<file path="config.mk">
export PLATFORM = asap7
export DESIGN_NAME = ahb_arbiter
export DESIGN_NICKNAME = d
export VERILOG_FILES = /design/src/rtl/ahb_arbiter.sv
export SDC_FILE = /design/constraint.sdc
export NUM_CORES = 1
export LEC_CHECK = 0
export BUFFER_PORTS_ARGS = -buffer_cell BUFx2_ASAP7_75t_R
export CAP_MARGIN = 40
export CORE_MARGIN = 2
export CORE_UTILIZATION = 45
export CORNER = TC
export DETAILED_ROUTE_END_ITERATION = 7
export GPL_TIMING_DRIVEN = 0
export PLACE_DENSITY = 0.78
export SYNTH_ARGS = -nofsm -noshare
export SYNTH_HDL_FRONTEND = slang
export SYNTH_SLANG_ARGS = --single-unit
</file>
<file path="constraint.sdc">
# times in ps, capacitances in fF
create_clock -name clk -period 249 [get_ports clk]
set_clock_uncertainty 20 [all_clocks]
set_input_delay 62.25 -clock clk [delete_from_list [all_inputs] [get_ports clk]]
set_output_delay 62.25 -clock clk [all_outputs]
set_load 1 [all_outputs]
</file>
<file path="src/rtl/ahb_arbiter.sv">
// ahb_arbiter
//   Two-master AHB arbiter (M1 = instruction side, M2 = data side) with a
//   default-master fallback when nobody requests. Grants are registered.
//   HMASTER/HMASTLOCK describe the address-phase owner, which trails the
//   grant by one completed transfer.
//
// Build option:
//   ARB_RR_EN  defined   -> round-robin on a tie (the master that is not the
//                           last owner wins)
//              undefined -> fixed priority, M1 over M2
//
// Parameters:
//   MAX_TENURE  consecutive HREADY-high owned cycles before the owner must
//               yield at a burst boundary (2..255)
//
// Ports:
//   clk, rst                  bus clock, synchronous active-high reset
//   HREADY                    transfer complete; all state frozen while low
//   HBUSREQ_M1/M2             bus requests
//   HLOCK_M1/M2               locked-sequence requests
//   HTRANS_M1/M2              transfer types (IDLE/BUSY/NONSEQ/SEQ)
//   HGRANT_M1/M2              registered grants, one-hot or zero
//   HMASTER                   address-phase owner (0 none, 1 M1, 2 M2)
//   HMASTLOCK                 address-phase transfer is locked
//
// Grant FSM:
//   state    | meaning
//   OWN_NONE | bus parked on the default master, no grant
//   OWN_M1   | M1 owns the bus
//   OWN_M2   | M2 owns the bus

module ahb_arbiter #(
  parameter int unsigned MAX_TENURE = 16
) (
  input  logic       clk,
  input  logic       rst,
  input  logic       HREADY,
  input  logic       HBUSREQ_M1,
  input  logic       HBUSREQ_M2,
  input  logic       HLOCK_M1,
  input  logic       HLOCK_M2,
  input  logic [1:0] HTRANS_M1,
  input  logic [1:0] HTRANS_M2,
  output logic       HGRANT_M1,
  output logic       HGRANT_M2,
  output logic [3:0] HMASTER,
  output logic       HMASTLOCK
);

  localparam logic [1:0] HTRANS_IDLE   = 2'b00;
  localparam logic [1:0] HTRANS_NONSEQ = 2'b10;
  localparam logic [7:0] TENURE_MAX    = 8'(MAX_TENURE);

  typedef enum logic [1:0] {
    OWN_NONE = 2'd0,
    OWN_M1   = 2'd1,
    OWN_M2   = 2'd2
  } owner_e;

  owner_e     grant_q, grant_d;
  owner_e     last_q, last_d;
  // Tenure is kept as cycles remaining: zero means the owner has used up
  // its MAX_TENURE allowance.
  logic [7:0] tenure_left_q, tenure_left_d;
  logic       gnt_m1_q, gnt_m2_q;
  logic [3:0] hmaster_q;
  logic       hmastlock_q;

  logic       oreq, olock;
  logic [1:0] otrans;
  logic       boundary, expired;
  logic       cand_m1, cand_m2;
  logic [7:0] tenure_tick;
  owner_e     pick;

  always_comb begin
    oreq   = 1'b0;
    olock  = 1'b0;
    otrans = HTRANS_IDLE;
    case (grant_q)
      OWN_M1: begin
        oreq   = HBUSREQ_M1;
        olock  = HLOCK_M1;
        otrans = HTRANS_M1;
      end
      OWN_M2: begin
        oreq   = HBUSREQ_M2;
        olock  = HLOCK_M2;
        otrans = HTRANS_M2;
      end
      default: ;
    endcase
  end

  assign boundary    = (otrans == HTRANS_IDLE) || (otrans == HTRANS_NONSEQ);
  assign expired     = (tenure_left_q == 8'd0);
  assign tenure_tick = expired ? 8'd0 : tenure_left_q - 8'd1;

  // An expired owner only steps aside if the other master actually wants
  // the bus; otherwise it may keep it.
  assign cand_m1 = HBUSREQ_M1 && !(expired && (grant_q == OWN_M1) && HBUSREQ_M2);
  assign cand_m2 = HBUSREQ_M2 && !(expired && (grant_q == OWN_M2) && HBUSREQ_M1);

  always_comb begin
    pick = OWN_NONE;
    if (cand_m1 && cand_m2) begin
`ifdef ARB_RR_EN
      pick = (last_q == OWN_M1) ? OWN_M2 : OWN_M1;
`else
      pick = OWN_M1;
`endif
    end else if (cand_m1) begin
      pick = OWN_M1;
    end else if (cand_m2) begin
      pick = OWN_M2;
    end
  end

  always_comb begin
    grant_d       = grant_q;
    last_d        = last_q;
    tenure_left_d = tenure_tick;
    if (olock) begin
      grant_d = grant_q;
    end else if (oreq && !expired) begin
      grant_d = grant_q;
    end else if (boundary) begin
      grant_d = pick;
      if (pick != grant_q) begin
        tenure_left_d = TENURE_MAX;
        if (pick != OWN_NONE) begin
          last_d = pick;
        end
      end
    end
    // Mid-burst (SEQ/BUSY) without lock: hold the grant until a boundary.
  end

  always_ff @(posedge clk) begin
    if (rst) begin
      grant_q       <= OWN_NONE;
      last_q        <= OWN_M2;
      tenure_left_q <= TENURE_MAX;
      gnt_m1_q      <= 1'b0;
      gnt_m2_q      <= 1'b0;
      hmaster_q     <= 4'd0;
      hmastlock_q   <= 1'b0;
    end else if (HREADY) begin
      grant_q       <= grant_d;
      last_q        <= last_d;
      tenure_left_q <= tenure_left_d;
      gnt_m1_q      <= (grant_d == OWN_M1);
      gnt_m2_q      <= (grant_d == OWN_M2);
      // Address phase follows the grant that was in force during this transfer.
      hmaster_q     <= {2'b00, grant_q};
      hmastlock_q   <= olock;
    end
  end

  assign HGRANT_M1 = gnt_m1_q;
  assign HGRANT_M2 = gnt_m2_q;
  assign HMASTER   = hmaster_q;
  assign HMASTLOCK = hmastlock_q;

endmodule

</file>
==> results of run 1 <==
==> where the power goes <==
part	total, W	switching, W	internal [W]
clock network	0.0000359	0.0000196	0.0000163
logic	0.0000960	0.0000398	0.0000562
registers	0.0000794	0.00000429	0.0000751
total	0.000211	0.0000637	0.000148
==> cell families (layout without fill, tap and decap cells) <==
| group | Yosys count | after routing |
|---|---|---|
| AO/OA/AOI/OAI | 26 | 26 |
| AND/OR/NAND/NOR | 32 | 32 |
| XOR/XNOR | 3 | 3 |
| buffers and inverters | 17 | 54 |
| other | 1 | 2 |
| flip-flops | 13 | 13 |
==> through the flow <==
stage          total power, W  area (µm²)  hold slack [ps]
5_1_grt             0.0002187       16.08            16.23
3_5_place_dp        0.0001529       13.66            50.08
6_report            0.0002113       16.08            17.30
3_3_place_gp        0.0001524       13.66            50.24
4_1_cts             0.0002036       15.21            17.58
2_1_floorplan       0.0001434       11.66            40.36
==> final cells by class <==
class                           count  area (µm²)
Buffer                              5      0.5686
Tie cell                            2     0.08748
Tap cell                           36       1.050
Sequential cell                    13       3.791
Clock buffer                        4      0.2916
Fill cell                         134       8.325
Multi-Input combinational cell     61       6.721
Inverter                           12      0.6998
Timing Repair Buffer               33       2.872
==> placed cells by master, fill, tap and decap left out, drive strengths merged, types with 4 or more instances in the layout <==
cell type,n
INV,12
NAND2,7
AND4,4
DFFHQN,13
NOR2,4
AND3,8
OA21,8
AND2,4
AO21,5
BUF,42
OA211,5
==> sequential cells by signal, indices dropped and copies added, names as in the netlist <==
name           flops
HMASTLOCK          1
HMASTER            2
grant_q            2
tenure_left_q      8
==> critical path, cell delays in order, from the launching register on <==
cell	delay, ps
DFFHQNx1	58
AND4x2	44
NAND2x2	13
OA21x2	25
OR4x1	40
OA211x2	43
AO22x2	31
==> routing by layer <==
| metal | track usage, % | share of wire, % | up-vias | wire [µm] |
|---|---|---|---|---|
| M3 | 6.972 | 49 | 33 | 110 |
| M2 | 6.389 | 38 | 494 | 84 |
| M1 | - | - | 392 | - |
| M7 | 0 | 0 | - | 0 |
| M5 | 1.756 | 4.9 | 0 | 11 |
| M4 | 1.325 | 7.6 | 12 | 17 |
| M6 | 0 | 0 | 0 | 0 |
==> path summary, 6_finish.rpt <==
path / end / from / slack, ps
worst max register to register: tenure_left_q[0] / tenure_left_q[5] / -30
worst min-delay path: grant_q[1] / rst / 17
worst min register to register: HMASTER[1] / HMASTER[1] / 56
worst max-delay path: tenure_left_q[0] / tenure_left_q[5] / -30
==> repair_timing <==
| action | CTS | global route |
|---|---|---|
| setup endpoints to repair | 10 | 10 |
| setup buffers | 13 | 7 |
| pin swaps | 6 | 7 |
| resized for setup | 3 | 6 |
| hold endpoints to repair | 0 | 0 |
==> results.py, run 1 <==
metrics = {
    "status": {
        "outcome": "finished with violations",
        "violations": "setup timing",
    },
    "clocking": {
        "clock-sinks": 13,
        "cts.clk_slew.worst_paths_ps": 24,
        "cts_max_path_buffers": 2,
        "cts_tree": "done",
        "cts_root_buffer": "BUFx2",
        "clock_latency_ps": 41,
        "htree_levels": 1,
        "cts_buffers": 3,
        "hold_buffers": 0,
    },
    "timing": {
        "fin_tns_setup_ps": -225.7,
        "rsz0062_at_grt": "yes",
        "slew_violations": 0,
        "post-route-period-util_pct": 111.9,
        "hold_violations": 0,
        "fin_ws_ps": -29.72,
        "max-slew-margin-rel_pct": 82.96,
        "finalCriticalPeriod_ps": 278.7,
        "max_clock_freq_ghz": 3.588,
        "worst_pin_slew_ps": 54.51,
        "finalSetupViolations": 10,
    },
    "drt": {
        "first_iter_violations": 16,
        "drc": 0,
        "num_vias": 931,
        "drtPass1Iterations": 2,
        "totalWireLength_um": 224,
        "postRouteAntennaNets": 0,
        "post_drt_wl_per_cell_um": 1.349,
        "vias_per_cell": 5.608,
    },
    "place": {
        "dpl.hpwl_um": 157.8,
        "numPortBuffers": 13,
        "placedCellCount": 142,
        "routabilityCongestion": 0.4976,
        "place_ws_ps": -44.16,
    },
    "synthesis": {
        "synthAdderAreaFrac_pct": 0,
        "synth_top_cell_area_share_pct": 32.66,
        "synth_xor_area_share_pct": 4.146,
        "synth_area_per_cell_um2": 0.1262,
        "syn_area_um2": 11.61,
        "yosys_warnings": 1,
        "synth_cell_type_count": 27,
        "synth-seq-cells": 13,
        "yosysMostFrequentCell": "DFFHQNx1",
        "synth_top_cell_by_area": "DFFHQNx1",
        "synth.area.top_cells": "DFFHQNx1 (33%), OA21x2 (7.0%), AND3x1 (6.0%)",
        "synth_comb_area_leader": "simple AND/OR/NAND/NOR gates",
        "synth-main-ff-cell": "DFFHQNx1",
        "ys_async_sr_fraction_pct": 0,
        "ys_seq_area_share_pct": 32.66,
        "yosys-top-cells-count": "DFFHQNx1 (13), INVx1 (10), AND3x1 (8), OA21x2 (8), NAND2x1 (6)",
        "synth_compound_area_share_pct": 25.63,
        "synthSimpleGateAreaFrac_pct": 26.51,
        "synth_cells": 92,
    },
    "floorplanning": {
        "dieArea_um2": 82.41,
        "die_width_um": 9.078,
        "die_h_um": 9.078,
        "row_count": 18,
        "core_area_um2": 24.41,
        "initial_utilization_pct": 47.55,
        "io_pins": 18,
    },
    "worst_setup_path": {
        "crit_path_end_kind": "flip-flop",
        "cp-start-kind": "flip-flop",
        "path_class": "flip-flop to flip-flop",
        "cp_data_required_time_ps": 267,
        "arrival_ps": 297,
        "rr_worst_depth": 6,
        "crit_fanout": 7,
    },
    "final_layout": {
        "drive_gt1_share_pct": 56.92,
        "area_growth_pct": 38.56,
        "post-route-util_pct": 65.89,
        "fin_nets": 142,
        "n_antenna_cell": 0,
        "final_cells": 166,
    },
    "power": {
        "peakVddDrop_uv": 5359,
        "p_per_area_nw_per_um2": 13140,
        "power.leakage_nw": 16.12,
    },
    "global_routing": {
        "grt_max_degree": 11,
        "gr-total-overflow": 0,
        "grt_usage_pct": 3.383,
        "grt_pass1_wl_um": 362,
        "grt_pass1_vias": 902,
    },
    "hold_path": {
        "hold_path_depth": 2,
        "hp-class": "input pin to flip-flop",
    },
    "job": {
        "maxCapViolations": 0,
    },
}
Power figures use the tool's default switching activity.
==> run 2: changes to the inputs <==
--- a/config.mk
+++ b/config.mk
@@ -13,6 +13,7 @@
 export DETAILED_ROUTE_END_ITERATION = 7
 export GPL_TIMING_DRIVEN = 0
 export PLACE_DENSITY = 0.78
+export SKIP_LAST_GASP = 1
 export SYNTH_ARGS = -nofsm -noshare
 export SYNTH_HDL_FRONTEND = slang
 export SYNTH_SLANG_ARGS = --single-unit
==> run 2 against run 1 <==
Against the previous run: design area decreased by 0.36%; the flow still finishes with violations (setup timing); maximum frequency about the same; clock power about the same; non-clock buffer count unchanged; power decreased by 0.13%; sequential cell count unchanged.
==> results.py, run 2 (synthesized netlist as in run 1, its figures left out) <==
metrics = {
    "status": {
        "outcome": "finished with violations",
        "violations": "setup timing",
    },
    "clocking": {
        "cts_root_buffer": "BUFx2",
        "cts.clk_slew.worst_paths_ps": 24,
        "cts_tree": "done",
        "htree_levels": 1,
        "clock-sinks": 13,
        "cts_max_path_buffers": 2,
        "hold_buffers": 0,
        "cts_buffers": 3,
        "clock_latency_ps": 41,
    },
    "place": {
        "routabilityCongestion": 0.4976,
        "numPortBuffers": 13,
        "dpl.hpwl_um": 157.8,
        "place_area_um2": 13.66,
    },
    "worst_setup_path": {
        "critPathLaunch": "tenure_left_q[5]",
        "crit_fanout": 7,
        "rr_worst_depth": 6,
        "cp_data_required_time_ps": 267,
        "slowest_stage": "DFFHQNx1",
        "path_cells": "AND4x2, NAND2x2, OA21x2, OR4x1, OA211x2, AO22x2",
        "reg2reg_slack_ps": -30,
        "cp-start-kind": "flip-flop",
        "worstSetupEndpoint": "tenure_left_q[0]",
        "r2r_start": "tenure_left_q[5]",
        "crit_path_end_kind": "flip-flop",
        "cp_slowest_stage_delay_ps": 58,
        "rr_endpoint": "tenure_left_q[0]",
        "path_class": "flip-flop to flip-flop",
        "arrival_ps": 297,
    },
    "global_routing": {
        "gr-max-usage-layer": "M3",
        "gr-usage-m4_pct": 1.325,
        "grt_pass1_wl_um": 362,
        "grt_use_m2_pct": 6.389,
        "gr-total-overflow": 0,
        "grt_usage_pct": 3.383,
        "grtUsagem3_pct": 6.972,
        "grt_max_degree": 11,
        "grt_pass1_vias": 902,
    },
    "drt": {
        "post_drt_wl_per_cell_um": 1.355,
        "first_iter_violations": 11,
        "vias_per_cell": 5.602,
        "num_vias": 930,
        "drc": 0,
        "drtPass1Iterations": 2,
        "postRouteAntennaNets": 0,
        "totalWireLength_um": 225,
    },
    "final_layout": {
        "area_growth_pct": 38.06,
        "final_common_cell": "BUFx2",
        "drive_gt1_share_pct": 56.92,
        "n_antenna_cell": 0,
        "post-route-util_pct": 65.65,
        "top_register": "tenure_left_q",
        "final_cell_area_um2": 16.02,
        "nFillCells": 135,
        "largest_register_ffs": 8,
        "fin_nets": 142,
        "final_cell_mix": "BUFx2 (20), BUFx3 (17), DFFHQNx1 (13)",
    },
    "timing": {
        "finalCriticalPeriod_ps": 278.7,
        "worst_pin_slew_ps": 54.51,
        "fin_ws_ps": -29.72,
        "max_clock_freq_ghz": 3.588,
        "slew_violations": 0,
        "max-slew-margin-rel_pct": 82.96,
        "fin_tns_setup_ps": -225.7,
        "post-route-period-util_pct": 111.9,
        "rsz0062_at_grt": "yes",
        "hold_violations": 0,
        "finalSetupViolations": 10,
        "whs_ps": 17.30,
    },
    "floorplanning": {
        "die_width_um": 9.078,
        "initial_utilization_pct": 47.55,
        "die_h_um": 9.078,
        "dieArea_um2": 82.41,
        "row_count": 18,
        "io_pins": 18,
        "core_area_um2": 24.41,
    },
    "power": {
        "peakVddDrop_uv": 5357,
        "p_per_area_nw_per_um2": 13170,
        "power.leakage_nw": 15.99,
    },
    "job": {
        "maxCapViolations": 0,
    },
    "hold_path": {
        "hp-class": "input pin to flip-flop",
    },
}
run 2: how the worst min path moves through the flow:
stage | slack (ps) | cells past startpoint | endpoint | from
2_1_floorplan | 40 | 1 | grant_q[1] | rst
5_1_grt | 16 | 2 | grant_q[1] | rst
3_5_place_dp | 50 | 2 | tenure_left_q[0] | tenure_left_q[0]
4_1_cts | 18 | 2 | grant_q[1] | rst
3_3_place_gp | 50 | 2 | tenure_left_q[0] | tenure_left_q[0]
6_report | 17 | 2 | grant_q[1] | rst
run 2: power by group:
part	switching, W	leakage, nW	internal, W
Combinational	0.0000397	12.8	0.0000560
Sequential	0.00000429	2.91	0.0000751
Clock	0.0000196	0.273	0.0000163
run 2: metrics by stage:
stage	setup WS (ps)	total power, W	std cells
4_1_cts	-28.91	0.0002036	159
3_3_place_gp	-43.91	0.0001524	142
3_5_place_dp	-44.16	0.0001529	142
5_1_grt	-36.50	0.0002184	166
6_report	-29.72	0.0002110	166
2_1_floorplan	-33.95	0.0001434	93
run 2: metal layers:
metal | wire length (µm) | vias up | share of wire [%]
M1 | - | 392 | -
M2 | 85 | 495 | 38
M3 | 110 | 31 | 49
M4 | 17 | 12 | 7.6
M5 | 11 | 0 | 4.9
M6 | 0 | 0 | 0
M7 | 0 | - | 0
run 2: critical path: cells and delay by family (launching register included):
family	cells	cell delay [ps]
flops	1	58
simple gates	3	97
compound gates	3	99
run 2: final cells by class:
type                       instances  area [µm²]  area share (%)
sequential                        13       3.791           23.66
inverter                          12      0.6998           4.368
buffer                             5      0.5686           3.549
clock buffer                       4      0.2916           1.820
timing repair buffer              33       2.872           17.93
tie                                2     0.08748          0.5460
tap                               36       1.050           6.551
multi-input combinational         61       6.663           41.58
run 2: timing repair:
item | 4_1_cts | 5_1_grt
cloned | 0 | 0
setup buffers | 13 | 7
pin swaps | 6 | 7
resized for setup | 3 | 5
setup endpoints to repair | 10 | 10
==> run 3: changes to the inputs <==
--- a/config.mk
+++ b/config.mk
@@ -12,8 +12,7 @@
 export CORNER = TC
 export DETAILED_ROUTE_END_ITERATION = 7
 export GPL_TIMING_DRIVEN = 0
-export PLACE_DENSITY = 0.78
-export SKIP_LAST_GASP = 1
+export PLACE_DENSITY = 0.73
 export SYNTH_ARGS = -nofsm -noshare
 export SYNTH_HDL_FRONTEND = slang
 export SYNTH_SLANG_ARGS = --single-unit
==> run 3 against run 2 <==
Against the previous run: the run still ends with setup timing unresolved; maximum frequency fell by 3.9%; sequential share of layout area rose by 2.1 points; power up 0.20%; register-to-register slack lost 11 ps; combinational power shrank 16%; clock power up 38%; setup slack got worse by 11 ps; critical path depth unchanged; critical path type unchanged; global-route usage is 0.16 points lower.
==> results.py, run 3 (synthesized netlist as in run 1, its figures left out) <==
metrics = {
    "clocking": {
        "cts.clk_slew.worst_paths_ps": 26,
        "ctsResizeCount": 0,
        "cts_buffers": 3,
        "cts_tree": "done",
        "clock-sinks": 13,
        "htree_levels": 1,
        "cts_max_path_buffers": 2,
        "clock_latency_ps": 42,
        "cts_root_buffer": "BUFx2",
    },
    "global_routing": {
        "gr-total-overflow": 0,
        "grt_use_m2_pct": 6.667,
        "grt_max_degree": 11,
        "gr-max-usage-layer": "M2",
        "grt_pass1_wl_um": 344,
        "grtUsagem3_pct": 5.547,
        "grt_usage_pct": 3.226,
        "gr-usage-m4_pct": 2.141,
        "grt_pass1_vias": 821,
    },
    "timing": {
        "max_clock_freq_ghz": 3.448,
        "rsz0062_at_grt": "yes",
        "worst_pin_slew_ps": 52.02,
        "finalCriticalPeriod_ps": 290.0,
        "hold_violations": 0,
        "slew_violations": 0,
        "finalSetupViolations": 10,
        "post-route-period-util_pct": 116.5,
        "fin_ws_ps": -41.04,
        "max-slew-margin-rel_pct": 83.74,
    },
    "power": {
        "power.leakage_nw": 13.42,
        "peakVddDrop_uv": 6718,
        "p_per_area_nw_per_um2": 14390,
    },
    "drt": {
        "num_vias": 861,
        "totalWireLength_um": 199,
        "drtPass1Iterations": 2,
        "vias_per_cell": 5.627,
        "drc": 0,
        "first_iter_violations": 8,
        "postRouteAntennaNets": 0,
        "post_drt_wl_per_cell_um": 1.301,
    },
    "place": {
        "numPortBuffers": 13,
        "place_ws_ps": -45.99,
        "routabilityCongestion": 0.4865,
        "place_area_um2": 13.66,
        "dpl.hpwl_um": 168.4,
    },
    "status": {
        "violations": "setup timing",
        "outcome": "finished with violations",
    },
    "floorplanning": {
        "row_count": 18,
        "die_h_um": 9.078,
        "die_width_um": 9.078,
        "dieArea_um2": 82.41,
        "io_pins": 18,
        "core_area_um2": 24.41,
        "initial_utilization_pct": 47.55,
    },
    "worst_setup_path": {
        "cp-start-kind": "flip-flop",
        "crit_path_end_kind": "flip-flop",
        "path_cells": "AND4x2, NAND2x2, OA21x2, OR4x1, OA211x2, AO22x2",
        "cpLargestDelayFamily": "simple AND/OR/NAND/NOR gates",
        "path_class": "flip-flop to flip-flop",
        "arrival_ps": 307,
        "cp_slowest_stage_delay_ps": 67,
        "cp_data_required_time_ps": 266,
        "slowest_stage": "DFFHQNx1",
        "crit_fanout": 7,
        "critPathBufInv": 0,
    },
    "final_layout": {
        "top_register": "tenure_left_q",
        "fin_nets": 129,
        "final_cell_mix": "BUFx2 (19), DFFHQNx1 (13), INVx1 (10)",
        "largest_register_ffs": 8,
        "final_cell_area_um2": 14.70,
        "area_growth_pct": 26.63,
        "drive_gt1_share_pct": 51.28,
        "post-route-util_pct": 60.22,
        "final_common_cell": "BUFx2",
        "n_antenna_cell": 0,
        "nFillCells": 133,
    },
    "job": {
        "maxCapViolations": 0,
    },
    "hold_path": {
        "hp-class": "input pin to flip-flop",
    },
}
run 3: final timing paths:
check | start | end | slack [ps] | depth (start not counted)
setup / recovery | tenure_left_q[5] | tenure_left_q[0] | -41 | 6
hold / removal | rst | grant_q[1] | 16 | 2
setup reg to reg | tenure_left_q[5] | tenure_left_q[0] | -41 | 6
hold reg to reg | tenure_left_q[0] | tenure_left_q[0] | 49 | 2
run 3: worst reg2reg max path, stage delays in order, from the launching register on:
cell	delay, ps
DFFHQNx1	67
AND4x2	46
NAND2x2	13
OA21x2	25
OR4x1	40
OA211x2	43
AO22x2	31
run 3: power by group:
part / leakage (nW) / internal [W] / switching, W / total (W)
Combinational: 10.0 / 0.0000460 / 0.0000343 / 0.0000803
Sequential: 2.91 / 0.0000751 / 0.00000653 / 0.0000816
Clock: 0.512 / 0.0000291 / 0.0000204 / 0.0000495
Total: 13.4 / 0.000150 / 0.0000613 / 0.000211
run 3: final cells by class:
type / instances / area (µm²) / area share [%]
Inverter: 12 / 0.6998 / 4.762
Tap cell: 36 / 1.050 / 7.143
Tie cell: 2 / 0.08748 / 0.5952
Sequential cell: 13 / 3.791 / 25.79
Multi-Input combinational cell: 61 / 6.546 / 44.54
Clock buffer: 4 / 0.4228 / 2.877
Buffer: 5 / 0.5395 / 3.671
Timing Repair Buffer: 20 / 1.560 / 10.62
run 3: per-layer routing:
layer  wire [µm]  share of wire, %  vias up
M7             0                 0        -
M6             0                 0        0
M5            11               5.5        0
M4            26                13        9
M3            81                41       46
M2            79                40      440
M1             -                 -      366
run 3: through the flow:
stage          hold slack, ps  cells  power [W]  TNS [ps]
6_report                15.63    153  0.0002115    -294.8
4_1_cts                 16.08    150  0.0002072    -350.5
5_1_grt                 14.89    153  0.0002187    -360.6
3_3_place_gp            49.45    142  0.0001525    -346.6
2_1_floorplan           40.36     93  0.0001434    -251.7
3_5_place_dp            49.80    142  0.0001533    -362.3
run 3: timing repair:
item	4_1_cts	5_1_grt
hold buffers	0	0
pin swaps	4	4
setup buffers	4	3
setup endpoints to repair	10	10
